File: config.mk
export PLATFORM = asap7
export DESIGN_NAME = countdown_timer
export DESIGN_NICKNAME = d
export VERILOG_FILES = /design/src/rtl/countdown_timer.sv
export SDC_FILE = /design/constraint.sdc
export NUM_CORES = 1
export LEC_CHECK = 0
export BUFFER_PORTS_ARGS = -buffer_cell BUFx2_ASAP7_75t_R
export CAP_MARGIN = 5
export CELL_PAD_IN_SITES_DETAIL_PLACEMENT = 0
export CELL_PAD_IN_SITES_GLOBAL_PLACEMENT = 1
export CORE_AREA = 1 1 6.3 6.5
export CORNER = TC
export DETAILED_ROUTE_END_ITERATION = 7
export DIE_AREA = 0 0 7.3 7.5
export PLACE_DENSITY_LB_ADDON = 0.05
export SLEW_MARGIN = 25
export SYNTH_ARGS = -nofsm -noshare
export SYNTH_HDL_FRONTEND = slang
export SYNTH_SLANG_ARGS = --single-unit
File: constraint.sdc
# times in ps, capacitances in fF
create_clock -name clk -period 400 [get_ports clk]
set_input_delay 40 -clock clk [delete_from_list [all_inputs] [get_ports clk]]
set_output_delay 40 -clock clk [all_outputs]
set_load 2 [all_outputs]
File: src/rtl/countdown_timer.sv
// Countdown timer: loads a preset on start, decrements once per tick while
// running, and signals expiry with a level (expired) and a one-cycle pulse (done_p).
//
// state   | meaning
// --------+-----------------------------------------------
// IDLE    | not counting; tout holds, waits for start
// RUN     | counting down on each tick
// PAUSED  | count frozen while pause is high
// DONE    | count reached zero; expired high until restart
module countdown_timer #(
    parameter logic [7:0] WARN_LEVEL = 8'd4
) (
    input  logic       clk,
    input  logic       r_n,
    input  logic       tick,
    input  logic       start,
    input  logic [7:0] preset,
    input  logic       pause,
    input  logic       clear,
    output logic [7:0] tout,
    output logic       running,
    output logic       expired,
    output logic       done_p,
    output logic       warn
);

    typedef enum logic [1:0] {
        IDLE   = 2'd0,
        RUN    = 2'd1,
        PAUSED = 2'd2,
        DONE   = 2'd3
    } state_t;

    state_t     state_q, state_d;
    logic [7:0] tout_q, tout_d;
    logic       done_p_q, done_p_d;

    always_ff @(posedge clk or negedge r_n) begin
        if (!r_n) begin
            state_q  <= IDLE;
            tout_q   <= 8'd0;
            done_p_q <= 1'b0;
        end else begin
            state_q  <= state_d;
            tout_q   <= tout_d;
            done_p_q <= done_p_d;
        end
    end

    always_comb begin
        state_d  = state_q;
        tout_d   = tout_q;
        done_p_d = 1'b0;
        if (clear) begin
            state_d = IDLE;
            tout_d  = 8'd0;
        end else if (start) begin
            tout_d = preset;
            if (preset != 8'd0) begin
                state_d = RUN;
            end else begin
                state_d  = DONE;
                done_p_d = 1'b1;
            end
        end else begin
            case (state_q)
                RUN: begin
                    if (pause) begin
                        state_d = PAUSED;
                    end else if (tick) begin
                        // Treat a stray zero count in RUN as expiry so tout never wraps.
                        if (tout_q > 8'd1) begin
                            tout_d = tout_q - 8'd1;
                        end else begin
                            tout_d   = 8'd0;
                            state_d  = DONE;
                            done_p_d = 1'b1;
                        end
                    end
                end
                PAUSED: begin
                    if (!pause) begin
                        state_d = RUN;
                    end
                end
                DONE: begin
                    tout_d = 8'd0;
                end
                default: begin
                    state_d = state_q;
                end
            endcase
        end
    end

    assign tout    = tout_q;
    assign done_p  = done_p_q;
    assign running = (state_q == RUN) || (state_q == PAUSED);
    assign expired = (state_q == DONE);
    assign warn    = running && (tout_q != 8'd0) && (tout_q <= WARN_LEVEL);

endmodule
File: asap7_excerpts/config.mk
# Some lines of asap7/config.mk
# A value set with ?= is a default, which the design's own settings replace.
export DONT_USE_CELLS          = *x1p*_ASAP7* *xp*_ASAP7*
export DONT_USE_CELLS          += SDF* ICG*
export IO_PLACER_H             ?= M4
export IO_PLACER_V             ?= M5
export PLACE_DENSITY ?= 0.60
export MIN_ROUTING_LAYER       ?= M2
export MIN_CLK_ROUTING_LAYER   ?= M4
export MAX_ROUTING_LAYER       ?= M7
File: asap7_excerpts/tech.lef
# Some lines of asap7/lef/asap7_tech_1x_201209.lef
LAYER M2
  TYPE ROUTING ;
  DIRECTION HORIZONTAL ;
  WIDTH 0.018 ;
  PITCH 0.045 0.036 ;
END M2
LAYER M3
  TYPE ROUTING ;
  DIRECTION VERTICAL ;
  PITCH 0.036 ;
  WIDTH 0.018 ;
END M3
LAYER M4
  TYPE ROUTING ;
  DIRECTION HORIZONTAL ;
  PITCH 0.048 ;
  WIDTH 0.024 ;
END M4
LAYER M5
  TYPE ROUTING ;
  DIRECTION VERTICAL ;
  PITCH 0.048 ;
  WIDTH 0.024 ;
END M5
LAYER M6
  TYPE ROUTING ;
  DIRECTION HORIZONTAL ;
  PITCH 0.064 ;
  WIDTH 0.032 ;
END M6
LAYER M7
  TYPE ROUTING ;
  DIRECTION VERTICAL ;
  PITCH 0.064 ;
  WIDTH 0.032 ;
  TYPE ROUTING ;
  DIRECTION VERTICAL ;
END M7
# Some lines of asap7/lef/asap7sc7p5t_28_R_1x_220121a.lef
SITE asap7sc7p5t
  CLASS CORE ;
  SIZE 0.054 BY 0.270 ;
END asap7sc7p5t
File: asap7_excerpts/setRC.tcl
# Some lines of asap7/setRC.tcl
# kohm/um and fF/um, for estimates until the routed wires are extracted.
set_layer_rc -layer M2 -resistance 4.62311E-02 -capacitance 1.84542E-01
set_layer_rc -layer M3 -resistance 3.63251E-02 -capacitance 1.53955E-01
set_layer_rc -layer M4 -resistance 2.03083E-02 -capacitance 1.89434E-01
set_layer_rc -layer M5 -resistance 1.93005E-02 -capacitance 1.71593E-01
set_layer_rc -layer M6 -resistance 1.18619E-02 -capacitance 1.76146E-01
set_layer_rc -layer M7 -resistance 1.25311E-02 -capacitance 1.47030E-01
set_wire_rc -signal -resistance 3.23151E-02 -capacitance 1.73323E-01
set_wire_rc -clock -resistance 5.13971E-02 -capacitance 1.44549E-01
File: asap7_excerpts/cells.lib
/* Parts of the Liberty data used for synthesis and timing (excerpt, values as in the source). It
   holds, for a selection of cell families, the type with the most total area after synthesis of run
   1. It also covers part of the worst setup path after synthesis of run 1. Some of that path's arcs
   have their delay table, with only the index points near the path's slews and loads. Further
   tables are examples, with their first few index points only. All files have the units and
   conditions of the first. Other cells, attributes and tables are omitted. */
/* asap7/lib/NLDM/asap7sc7p5t_AO_RVT_TT_nldm_211120.lib.gz */
library (asap7sc7p5t_AO_RVT_TT_nldm_211120) {
  delay_model : table_lookup;
  capacitive_load_unit (1,ff);
  leakage_power_unit : "1pW";
  time_unit : "1ps";
  voltage_unit : "1V";
  input_threshold_pct_fall : 50;
  input_threshold_pct_rise : 50;
  nom_temperature : 25;
  nom_voltage : 0.7;
  output_threshold_pct_fall : 50;
  output_threshold_pct_rise : 50;
  slew_lower_threshold_pct_fall : 10;
  slew_lower_threshold_pct_rise : 10;
  slew_upper_threshold_pct_fall : 90;
  slew_upper_threshold_pct_rise : 90;
  operating_conditions (PVT_0P7V_25C) {
    process : 1;
    temperature : 25;
    voltage : 0.7;
  }
  cell (AO21x1_ASAP7_75t_R) {
    area : 0.08748;
    leakage_power () {
      value : 121.333;
    }
    pin (Y) {
      direction : output;
      function : "(A1 * A2) + (B)";
      max_capacitance : 46.08;
    }
    pin (A1) {
      direction : input;
      capacitance : 0.556025;
    }
    pin (A2) {
      direction : input;
      capacitance : 0.57002;
    }
    pin (B) {
      direction : input;
      capacitance : 0.570737;
    }
  }
}
/* asap7/lib/NLDM/asap7sc7p5t_INVBUF_RVT_TT_nldm_220122.lib.gz */
library (asap7sc7p5t_INVBUF_RVT_TT_nldm_211120) {
  power_lut_template (power_template_7x7_x1) {
    variable_1 : input_transition_time;
    variable_2 : total_output_net_capacitance;
  }
  cell (INVx1_ASAP7_75t_R) {
    area : 0.04374;
    leakage_power () {
      value : 51.1588;
    }
    pin (Y) {
      direction : output;
      function : "!A";
      max_capacitance : 46.08;
      internal_power () {
        related_pin : "A";
        rise_power (power_template_7x7_x1) {
          index_1 ("5, 10, 20");
          index_2 ("0.72, 1.44");
          values ( \
            "0.121576, 0.124757", \
            "0.116237, 0.119238", \
            "0.114365, 0.116262" \
          );
        }
      }
    }
    pin (A) {
      direction : input;
      capacitance : 0.619928;
    }
  }
}
/* asap7/lib/NLDM/asap7sc7p5t_SEQ_RVT_TT_nldm_220123.lib */
library (asap7sc7p5t_SEQ_RVT_TT_nldm_220123) {
  lu_table_template (delay_template_7x7) {
    variable_1 : input_net_transition;
    variable_2 : total_output_net_capacitance;
  }
  power_lut_template (passive_power_template_7x1) {
    variable_1 : input_transition_time;
  }
  cell (DFFASRHQNx1_ASAP7_75t_R) {
    area : 0.37908;
    leakage_power () {
      value : 288.555;
    }
    pin (QN) {
      direction : output;
      function : "IQN";
      max_capacitance : 46.08;
      timing () {
        related_pin : "CLK";
        timing_sense : non_unate;
        timing_type : rising_edge;
        cell_rise (delay_template_7x7) {
          index_1 ("5, 10");
          index_2 ("1.44, 2.88, 5.76");
          values ( \
            "56.4726, 65.0016, 79.1087", \
            "58.1956, 66.7304, 80.8384" \
          );
        }
      }
    }
    pin (CLK) {
      direction : input;
      capacitance : 0.462899;
      internal_power () {
        when : "(!D * !RESETN * !SETN * !QN)";
        rise_power (passive_power_template_7x1) {
          index_1 ("5, 10");
          values ( \
            "0.267014, 0.264108" \
          );
        }
      }
    }
    pin (D) {
      direction : input;
      capacitance : 0.561679;
    }
    pin (RESETN) {
      direction : input;
      capacitance : 0.73979;
    }
    pin (SETN) {
      direction : input;
      capacitance : 1.07945;
    }
    ff (IQN,IQNN) {
      clear : "!SETN";
      clocked_on : "CLK";
      next_state : "!D";
      preset : "!RESETN";
    }
  }
}
/* asap7/lib/NLDM/asap7sc7p5t_SIMPLE_RVT_TT_nldm_211120.lib.gz */
library (asap7sc7p5t_SIMPLE_RVT_TT_nldm_211120) {
  lu_table_template (delay_template_7x7_x1) {
    variable_1 : input_net_transition;
    variable_2 : total_output_net_capacitance;
  }
  cell (AND4x1_ASAP7_75t_R) {
    area : 0.10206;
    pin (Y) {
      direction : output;
      function : "(A * B * C * D)";
      max_capacitance : 46.08;
      timing () {
        related_pin : "C";
        timing_sense : positive_unate;
        timing_type : combinational;
        cell_rise (delay_template_7x7_x1) {
          index_1 ("20, 40");
          index_2 ("1.44, 2.88");
          values ( \
            "36.1195, 43.0939", \
            "39.5005, 46.5106" \
          );
        }
      }
    }
    pin (A) {
      direction : input;
      capacitance : 0.59462;
    }
    pin (B) {
      direction : input;
      capacitance : 0.552521;
    }
    pin (C) {
      direction : input;
      capacitance : 0.549304;
    }
    pin (D) {
      direction : input;
      capacitance : 0.567779;
    }
  }
  cell (AND4x2_ASAP7_75t_R) {
    area : 0.11664;
    pin (Y) {
      direction : output;
      function : "(A * B * C * D)";
      max_capacitance : 92.16;
      timing () {
        related_pin : "D";
        timing_sense : positive_unate;
        timing_type : combinational;
        cell_rise (delay_template_7x7_x1) {
          index_1 ("20, 40");
          index_2 ("1.44, 2.88, 5.76");
          values ( \
            "38.3768, 43.1163, 50.7862", \
            "41.1233, 45.8647, 53.5304" \
          );
        }
      }
    }
    pin (A) {
      direction : input;
      capacitance : 0.594102;
    }
    pin (B) {
      direction : input;
      capacitance : 0.551155;
    }
    pin (C) {
      direction : input;
      capacitance : 0.548683;
    }
    pin (D) {
      direction : input;
      capacitance : 0.565816;
    }
  }
  cell (NAND2x1_ASAP7_75t_R) {
    area : 0.08748;
    pin (Y) {
      direction : output;
      function : "(!A) + (!B)";
      max_capacitance : 46.08;
      timing () {
        related_pin : "B";
        timing_sense : negative_unate;
        timing_type : combinational;
        cell_rise (delay_template_7x7_x1) {
          index_1 ("5, 10, 20");
          index_2 ("0.72, 1.44, 2.88");
          values ( \
            "8.419, 11.4826, 17.3441", \
            "10.162, 13.1686, 19.0423", \
            "13.3084, 16.7799, 22.6515" \
          );
        }
        cell_fall (delay_template_7x7_x1) {
          index_1 ("20, 40");
          index_2 ("0.72, 1.44, 2.88");
          values ( \
            "10.2158, 13.1088, 17.7457", \
            "12.9037, 16.8992, 23.1671" \
          );
        }
      }
    }
    pin (A) {
      direction : input;
      capacitance : 0.990183;
    }
    pin (B) {
      direction : input;
      capacitance : 0.990331;
    }
  }
  cell (OR5x1_ASAP7_75t_R) {
    area : 0.11664;
    pin (Y) {
      direction : output;
      function : "(A) + (B) + (C) + (D) + (E)";
      max_capacitance : 46.08;
      timing () {
        related_pin : "D";
        timing_sense : positive_unate;
        timing_type : combinational;
        cell_fall (delay_template_7x7_x1) {
          index_1 ("10, 20");
          index_2 ("0.72, 1.44");
          values ( \
            "45.8259, 50.3696", \
            "47.8468, 52.3726" \
          );
        }
      }
    }
    pin (A) {
      direction : input;
      capacitance : 0.516661;
    }
    pin (B) {
      direction : input;
      capacitance : 0.469667;
    }
    pin (C) {
      direction : input;
      capacitance : 0.468006;
    }
    pin (D) {
      direction : input;
      capacitance : 0.468636;
    }
    pin (E) {
      direction : input;
      capacitance : 0.505944;
    }
  }
}
Cells and area after synthesis of run 1, for the excerpt's cell types
Cells by type: DFFASRHQNx1 (count 11, area of all instances 4.170 um^2); INVx1 (count 17, area of all instances 0.744 um^2); AO21x1 (count 6, area of all instances 0.525 um^2); OR5x1 (count 2, area of all instances 0.233 um^2); AND4x1 (count 2, area of all instances 0.204 um^2); NAND2x1 (count 2, area of all instances 0.175 um^2); AND4x2 (count 1, area of all instances 0.117 um^2); other types (23) (count 46, area of all instances 5.088 um^2); total (count 87, area of all instances 11.256 um^2).

Slew, load and delay along the worst setup path after synthesis of run 1
No wires, ideal clock.

Path kind: reg2reg. Clock arrival at the launching flip-flop: 0.0 ps.

Arc by arc: DFFASRHQNx1 (pins CLK -> QN, transitions rise -> rise, input transition 0.0 ps, fanout 4, load 2.69 fF, cell delay 62.2 ps); AND4x1 (pins C -> Y, transitions rise -> rise, input transition 37.6 ps, fanout 3, load 2.23 fF, cell delay 43.0 ps); AND4x2 (pins D -> Y, transitions rise -> rise, input transition 27.9 ps, fanout 4, load 4.62 fF, cell delay 48.8 ps); NAND2x1 (pins B -> Y, transitions rise -> fall, input transition 31.1 ps, fanout 2, load 1.04 fF, cell delay 13.3 ps); OR5x1 (pins D -> Y, transitions fall -> fall, input transition 15.3 ps, fanout 1, load 0.99 fF, cell delay 48.6 ps); NAND2x1 (pins B -> Y, transitions fall -> rise, input transition 18.2 ps, fanout 1, load 0.56 fF, cell delay 12.0 ps).

Data arrival time: 227.8 ps. Data required time: 375.8 ps. Slack: 148.0 ps.

==> results of run 1 <==
worst max-delay path, cell delays in order (launching register included):
cell	delay [ps]
DFFASRHQNx1	94
XOR2x2	51
AND4x1	30
BUFx2	23
flip-flops by register name (all words and copies together), names as in the netlist:
register	flops
done_p	1
tout	8
state_q	2
per-stage QoR:
step	setup slack, ps	util, %	instance area (µm²)	hold WS, ps	cells
2_1_floorplan	148	-	11.7	18.8	97
3_3_place_gp	139	51.1	14.4	45.3	160
3_5_place_dp	137	51.1	14.4	45.8	160
4_1_cts	119	52.4	14.8	12.0	165
5_1_grt	112	52.4	14.8	11.5	165
6_report	119	52.4	14.8	10.6	165
logic make-up (layout without fill, tap and decap cells):
family	count (synthesis)	count (layout)	synth area share, %
AND/OR/NAND/NOR	29	29	25.3
AO/OA/AOI/OAI	23	23	23.2
XOR/XNOR	3	3	4.27
other	1	11	0.389
buffers and inverters	19	47	8.68
flip-flops	11	11	37.0
adder cells (fa/ha/maj)	1	1	1.17
final timing paths:
| check | slack, ps | from | endpoint |
|---|---|---|---|
| worst max-delay path | 119 | state_q[0] | warn |
| worst min-delay path | 11 | r_n | tout[4] |
| worst max register to register | 138 | tout[5] | done_p |
| worst min register to register | 85 | tout[3] | tout[3] |
| max in group asynchronous | 371 | r_n | tout[0] |
| min in group clk | 13 | clear | state_q[0] |
power by group:
part	internal, mW	leakage [nW]	total [mW]	switching [mW]
combinational	0.0138	7.82	0.0289	0.0150
clock	0.0101	0.273	0.0220	0.0119
sequential	0.0240	1.70	0.0270	0.00299
cells in the mapped netlist:
master / number / area (µm²)
OR5x1: 2 / 0.233
XOR2x2: 1 / 0.160
AO32x1: 4 / 0.467
INVx1: 17 / 0.744
TIEHIx1: 1 / 0.0437
AO21x2: 2 / 0.204
OA21x2: 2 / 0.204
AO221x1: 3 / 0.437
AOI22x1: 1 / 0.146
NOR2x2: 1 / 0.146
AND2x2: 5 / 0.437
NAND2x1: 2 / 0.175
OAI22x1: 1 / 0.146
BUFx3: 1 / 0.0875
AO21x1: 6 / 0.525
AO32x2: 1 / 0.131
OR2x2: 1 / 0.0875
XNOR2x2: 2 / 0.321
AND4x2: 1 / 0.117
AOI21x1: 2 / 0.233
AND4x1: 2 / 0.204
NOR2x1: 3 / 0.262
BUFx6f: 1 / 0.146
OR4x1: 4 / 0.408
AND3x1: 4 / 0.350
MAJx2: 1 / 0.131
NOR3x1: 1 / 0.160
OAI21x1: 1 / 0.117
DFFASRHQNx1: 11 / 4.17
OR3x1: 3 / 0.262
layout make-up:
class	instances	area, µm²	area share (%)
well taps	40	1.17	7.87
clock buffers	4	0.292	1.97
tie cells	11	0.481	3.25
flip-flops and latches	11	4.17	28.1
multi-input cells	56	6.07	40.9
repair buffers	26	1.90	12.8
inverters	17	0.744	5.02
metal layers:
layer | up-vias | global-route usage [%] | wire length (µm)
M1 | 375 | - | -
M2 | 541 | 12.6 | 97
M3 | 62 | 11.6 | 124
M4 | 21 | 2.61 | 22
M5 | 0 | 3.20 | 18
M6 | 0 | 0 | 0
M7 | - | 0 | 0
==> results.py, run 1 <==
metrics = {
    "place": {
        "dp_hpwl_um": 210,
        "io_buffers": 25,
        "place.gp.congestion": 0.480,
    },
    "die": {
        "die_h_um": 7.50,
        "initial_core_util_pct": 39.8,
        "row_count": 20,
        "core_area_um2": 28.3,
        "num_io_pins": 26,
        "die_w_um": 7.30,
        "die_area_um2": 54.8,
    },
    "timing": {
        "hold_violations": 0,
        "skew_ps": 2.60,
        "slew_headroom_pct": 73.2,
        "tightest_slew_ps": 85.7,
        "maxSlewViolCount": 0,
        "fin_setup_tns_ps": 0,
        "rsz0062_at_grt": "false",
        "max_freq_ghz": 3.56,
        "period_share_pct": 70.3,
        "setup_violations": 0,
        "period_needed_ps": 281,
    },
    "drt": {
        "routed_wl_um": 261,
        "drtIter0Drc": 25,
        "drc": 0,
        "vias": 999,
        "ant_nets": 0,
        "avgRoutedWirePerCell_um": 1.58,
        "firstDrtPassIters": 2,
        "via_per_inst": 6.05,
    },
    "power_and_ir_drop": {
        "power_density_nw_per_um2": 5260,
        "ir_drop_uv": 1910,
        "leakage_nw": 9.79,
        "total_power_mw": 0.0779,
    },
    "grt": {
        "grt.overflow.total": 0,
        "grt_pass1_vias": 946,
        "grt_max_degree": 12,
        "grt_pass1_wl_um": 419,
        "grt_usage_pct": 6.07,
    },
    "final_layout": {
        "drive_above_1_share_pct": 37.6,
        "antenna_cells": 0,
        "final_cell_mix": "BUFx2 (30), INVx1 (17), DFFASRHQNx1 (11), TIEHIx1 (11), AO21x1 (6)",
        "fin_nets": 140,
        "area_growth_pct": 31.6,
        "fill_cells": 176,
        "final_common_cell": "BUFx2",
    },
    "min_path": {
        "min_path_type": "input pin to async pin",
    },
    "critical_path": {
        "cp_max_fo": 9,
        "cp.arrival_ps": 241,
        "endpoint_kind": "primary output",
        "start_kind": "flop",
        "critical_path_class": "flop to primary output",
        "crit_required_ps": 360,
        "reg2reg_depth": 5,
    },
    "cts": {
        "cts_tree": "built",
        "cts_resized": 0,
        "clk_path_buf_depth": 2,
        "numCtsBuffers": 3,
        "clk_pin_slew_ps": 23,
        "cts_max_level": 1,
        "clk_latency_ps": 41,
        "cts.sinks": 11,
        "root_buffer": "BUFx2",
        "ctsHoldBuffers": 1,
        "post-cts-setup-buffers": 0,
    },
    "job": {
        "cap_viol_max_count": 0,
    },
    "yosys": {
        "netlist_instances": 87,
        "ys.warnings.count": 1,
        "ys_ff_latch": 11,
        "syn_avg_cell_area_um2": 0.129,
        "ys_seq_area_share_pct": 37.0,
        "syn_area_um2": 11.3,
        "synth_cell_types": 30,
    },
    "run_status": {
        "status": "completed",
    },
}
Note: power is estimated with default switching activity, not from simulation.
==> run 2, diff against run 1 <==
--- a/config.mk
+++ b/config.mk
@@ -9,10 +9,10 @@
 export CAP_MARGIN = 5
 export CELL_PAD_IN_SITES_DETAIL_PLACEMENT = 0
 export CELL_PAD_IN_SITES_GLOBAL_PLACEMENT = 1
-export CORE_AREA = 1 1 6.3 6.5
+export CORE_AREA = 1 1 6.5 6.7
 export CORNER = TC
 export DETAILED_ROUTE_END_ITERATION = 7
-export DIE_AREA = 0 0 7.3 7.5
+export DIE_AREA = 0 0 7.5 7.7
 export PLACE_DENSITY_LB_ADDON = 0.05
 export SLEW_MARGIN = 25
 export SYNTH_ARGS = -nofsm -noshare
==> constraint.sdc (replaced) <==
# times in ps, capacitances in fF
create_clock -name clk -period 270 [get_ports clk]
set_input_delay 27 -clock clk [delete_from_list [all_inputs] [get_ports clk]]
set_output_delay 27 -clock clk [all_outputs]
set_load 2 [all_outputs]
==> run 2 against run 1 <==
Count of clock-buffer cells in the layout unchanged. Die area up 5.5%. Global-route usage down 0.056 points. Sequential share of layout area down 1.2 points. Clock skew down 0.18 ps. Wire length up 5.7%. Cell count up 4.8%. Final area up 4.5%. Critical endpoint unchanged. Largest power group unchanged.
==> results.py, run 2 (synthesized netlist as in run 1, its figures left out) <==
metrics = {
    "run_status": {
        "status": "completed",
    },
    "place": {
        "place_inst": 166,
        "place.gp.congestion": 0.478,
        "dp_hpwl_um": 222,
        "pre_cts_slack_ps": 13.8,
        "io_buffers": 25,
    },
    "cts": {
        "clk_path_buf_depth": 2,
        "clk_pin_slew_ps": 22,
        "cts.sinks": 11,
        "cts_max_level": 1,
        "clk_latency_ps": 40,
        "cts_resized": 0,
        "cts_tree": "built",
        "numCtsBuffers": 3,
        "root_buffer": "BUFx2",
    },
    "power_and_ir_drop": {
        "leakage_nw": 10.8,
        "total_power_mw": 0.119,
        "power_density_nw_per_um2": 7660,
        "ir_drop_uv": 3120,
    },
    "drt": {
        "firstDrtPassIters": 2,
        "avgRoutedWirePerCell_um": 1.60,
        "m4WireLength_um": 20,
        "vias": 1027,
        "route.m3.wl_um": 136,
        "routed_wl_um": 276,
        "wl_m2_um": 103,
        "via_per_inst": 5.94,
        "drtIter0Drc": 17,
        "drc": 0,
        "ant_nets": 0,
    },
    "timing": {
        "hold_violations": 0,
        "period_needed_ps": 258,
        "setup_ws_ps": 11.5,
        "skew_ps": 2.42,
        "rsz0062_at_grt": "false",
        "max_freq_ghz": 3.87,
        "fin_setup_tns_ps": 0,
        "slew_headroom_pct": 85.6,
        "tightest_slew_ps": 46.0,
        "period_share_pct": 95.7,
        "setup_violations": 0,
        "maxSlewViolCount": 0,
    },
    "final_layout": {
        "area_growth_pct": 37.6,
        "final_common_cell": "BUFx2",
        "drive_above_1_share_pct": 41.4,
        "finalNonFillerCells": 173,
        "fill_cells": 178,
        "largest_reg_flops": 8,
        "final_cell_mix": "BUFx2 (32), INVx1 (17), DFFASRHQNx1 (11), TIEHIx1 (11)",
        "fin_nets": 148,
        "post-route-util_pct": 52.6,
        "antenna_cells": 0,
    },
    "critical_path": {
        "cp.arrival_ps": 231,
        "critical_path_class": "flop to primary output",
        "cp_max_fo": 5,
        "crit_required_ps": 243,
        "endpoint_kind": "primary output",
        "start_kind": "flop",
    },
    "die": {
        "die_h_um": 7.70,
        "row_count": 20,
        "core_area_um2": 29.5,
        "die_w_um": 7.50,
        "die_area_um2": 57.8,
        "initial_core_util_pct": 38.2,
        "num_io_pins": 26,
    },
    "job": {
        "cap_viol_max_count": 0,
    },
    "grt": {
        "grt_pass1_wl_um": 444,
        "grt_max_degree": 10,
        "grt_pass1_vias": 1032,
        "grt_usage_pct": 6.02,
        "grt.overflow.total": 0,
    },
    "min_path": {
        "min_path_type": "input pin to flop",
    },
}
run 2: changes by cell type in the layout (fill, tap and decap cells not counted), sizes merged:
cell  delta
BUF      +8
run 2: final timing paths:
kind	start	cells after the start	end	slack, ps
hold reg to reg	state_q[1]	3	done_p	82
setup reg to reg	tout[4]	5	done_p	13
min in group asynchronous	r_n	3	tout[4]	7
hold / removal	clear	2	state_q[0]	3
max in group asynchronous	r_n	4	tout[0]	215
setup / recovery	tout[0]	4	warn	12
run 2: critical path: stages, from the launching register on:
cell and delay [ps]:
DFFASRHQNx1 75, AND2x2 31, XNOR2x2 31, AND4x1 31, BUFx2 22
run 2: metrics by stage:
step | hold slack, ps | cell area, µm²
4_1_cts | 1.95 | 15.5
6_report | 2.61 | 15.5
2_1_floorplan | 5.84 | 11.7
3_3_place_gp | 32.6 | 15.0
5_1_grt | 1.30 | 15.5
3_5_place_dp | 32.0 | 15.0
run 2: power breakdown:
group	switching, mW	internal [mW]	total (mW)
clock	0.0163	0.0150	0.0313
sequential	0.00276	0.0356	0.0384
combinational	0.0252	0.0238	0.0490
total	0.0443	0.0744	0.119
run 2: what timing repair did:
action	CTS	global route
endpoints found under the setup margin	0	0
hold endpoints to repair	11	0
setup buffers	0	0
hold buffers	3	0
run 2: area by class of cell:
class                   instances  area (µm²)  area share, %
flip-flops and latches         11        4.17           26.9
clock buffers                   4       0.292           1.88
tie cells                      11       0.481           3.11
repair buffers                 34        2.57           16.6
well taps                      40        1.17           7.53
inverters                      17       0.744           4.80
multi-input cells              56        6.07           39.2
run 2: metal layers:
layer / part of all wire, % / global-route usage (%)
M2: 37 / 12.3
M3: 49 / 12.5
M4: 7.2 / 2.05
M5: 5.4 / 2.44
M6: 0 / 0
M7: 0 / 0
==> run 3, diff against run 2 <==
--- a/config.mk
+++ b/config.mk
@@ -13,7 +13,8 @@
 export CORNER = TC
 export DETAILED_ROUTE_END_ITERATION = 7
 export DIE_AREA = 0 0 7.5 7.7
-export PLACE_DENSITY_LB_ADDON = 0.05
+export MAX_ROUTING_LAYER = M5
+export PLACE_DENSITY_LB_ADDON = 0.1
 export SLEW_MARGIN = 25
 export SYNTH_ARGS = -nofsm -noshare
 export SYNTH_HDL_FRONTEND = slang
==> run 3 against run 2 <==
Core utilization down 0.54 points. Critical path type unchanged. Final area decreased by 1.0%. Sequential share of layout area is 0.28 points higher. Largest power group unchanged. Power is 0.26% higher. Count of clock-buffer cells in the layout unchanged. First-iteration DRC count is 59% higher. Wire length rose by 0.72%. Critical endpoint unchanged. Clock skew increased by 0.077 ps. Die area unchanged. Clock power up 4%. Setup slack got worse by 0.072 ps.
==> results.py, run 3 (synthesized netlist as in run 1, its figures left out) <==
metrics = {
    "grt": {
        "grt_max_degree": 12,
        "grt.overflow.total": 0,
        "grt_usage_pct": 7.95,
        "grt_pass1_vias": 989,
        "grt_pass1_wl_um": 453,
    },
    "drt": {
        "drtIter0Drc": 27,
        "m4WireLength_um": 14,
        "ant_nets": 0,
        "vias": 1000,
        "routed_wl_um": 278,
        "via_per_inst": 5.85,
        "firstDrtPassIters": 3,
        "highest_layer": "M5",
        "route.m3.wl_um": 136,
        "wl_m2_um": 112,
        "drc": 0,
        "avgRoutedWirePerCell_um": 1.63,
    },
    "timing": {
        "skew_ps": 2.50,
        "rsz0062_at_grt": "false",
        "slew_headroom_pct": 83.3,
        "maxSlewViolCount": 0,
        "hold_violations": 0,
        "setup_violations": 0,
        "period_needed_ps": 259,
        "period_share_pct": 95.8,
        "fin_setup_tns_ps": 0,
        "setup_ws_ps": 11.5,
        "tightest_slew_ps": 53.4,
        "max_freq_ghz": 3.87,
    },
    "critical_path": {
        "critical_path_class": "flop to primary output",
        "startpoint": "tout[1]",
        "crit_required_ps": 243,
        "cp_max_fo": 5,
        "start_kind": "flop",
        "endpoint_kind": "primary output",
        "reg2reg_from": "tout[5]",
        "cp.arrival_ps": 232,
    },
    "job": {
        "cap_viol_max_count": 0,
    },
    "die": {
        "die_area_um2": 57.8,
        "core_area_um2": 29.5,
        "die_w_um": 7.50,
        "die_h_um": 7.70,
        "row_count": 20,
        "initial_core_util_pct": 38.2,
        "num_io_pins": 26,
    },
    "place": {
        "io_buffers": 25,
        "dp_hpwl_um": 222,
        "pre_cts_slack_ps": 14.1,
        "place.gp.congestion": 0.503,
    },
    "final_layout": {
        "largest_reg_flops": 8,
        "final_common_cell": "BUFx2",
        "final_cell_mix": "BUFx2 (31), INVx1 (17), DFFASRHQNx1 (11), TIEHIx1 (11), AO21x1 (6)",
        "drive_above_1_share_pct": 40.5,
        "area_growth_pct": 36.1,
        "antenna_cells": 0,
        "fin_nets": 146,
    },
    "power_and_ir_drop": {
        "total_power_mw": 0.119,
        "leakage_nw": 10.5,
        "power_density_nw_per_um2": 7760,
        "ir_drop_uv": 2730,
    },
    "cts": {
        "cts_resized": 0,
        "numCtsBuffers": 3,
        "cts.sinks": 11,
        "clk_path_buf_depth": 2,
        "cts_tree": "built",
        "cts_max_level": 1,
        "root_buffer": "BUFx2",
        "clk_pin_slew_ps": 23,
        "clk_latency_ps": 41,
    },
    "run_status": {
        "status": "completed",
    },
    "min_path": {
        "hold_start": "clear",
        "min_path_type": "input pin to flop",
    },
}
-- run 3: cell type report --
| class | instances | area, µm² |
|---|---|---|
| Sequential cell | 11 | 4.17 |
| Tie cell | 11 | 0.481 |
| Inverter | 17 | 0.744 |
| Tap cell | 40 | 1.17 |
| Clock buffer | 4 | 0.292 |
| Timing Repair Buffer | 32 | 2.41 |
| Multi-Input combinational cell | 56 | 6.07 |
| Fill cell | 176 | 14.1 |
-- run 3: worst paths after layout --
path / to / slack, ps / cells after the start
max: warn / 11 / 4
max in group asynchronous: tout[2] / 238 / 3
max reg2reg: done_p / 14 / 5
min in group asynchronous: tout[6] / 14 / 3
min: state_q[0] / 2 / 2
min reg2reg: tout[3] / 85 / 2
-- run 3: power breakdown --
| part | leakage [nW] | total [mW] | internal [mW] | switching [mW] |
|---|---|---|---|---|
| logic | 8.51 | 0.0476 | 0.0230 | 0.0245 |
| clock network | 0.273 | 0.0326 | 0.0150 | 0.0176 |
| registers | 1.70 | 0.0387 | 0.0356 | 0.00314 |
-- run 3: routing by layer --
layer / GRT usage [%] / vias to the layer above
M1: - / 387
M2: 13.3 / 535
M3: 12.3 / 59
M4: 1.77 / 19
M5: 2.37 / 0
M6: - / 0
M7: - / -
-- run 3: worst max-delay path, cell delays in order (launching register included) --
cell	delay, ps
DFFASRHQNx1	75
AND2x2	30
XNOR2x2	31
AND4x1	31
BUFx2	22
-- run 3: metrics by stage --
| stage | hold slack (ps) | utilization [%] | instance area (µm²) | instances |
|---|---|---|---|---|
| final | 1.87 | 52.0 | 15.3 | 171 |
| after global routing | 0.871 | 52.0 | 15.3 | 171 |
| after CTS | 1.29 | 52.0 | 15.3 | 171 |
| after detailed placement | 32.2 | 50.5 | 14.9 | 165 |
| after global placement | 32.5 | 50.5 | 14.9 | 165 |
| after floorplan | 5.84 | - | 11.7 | 97 |
-- run 3: what timing repair did --
item,CTS,global route
setup buffers,0,0
hold endpoints to repair,11,0
hold buffers,2,0
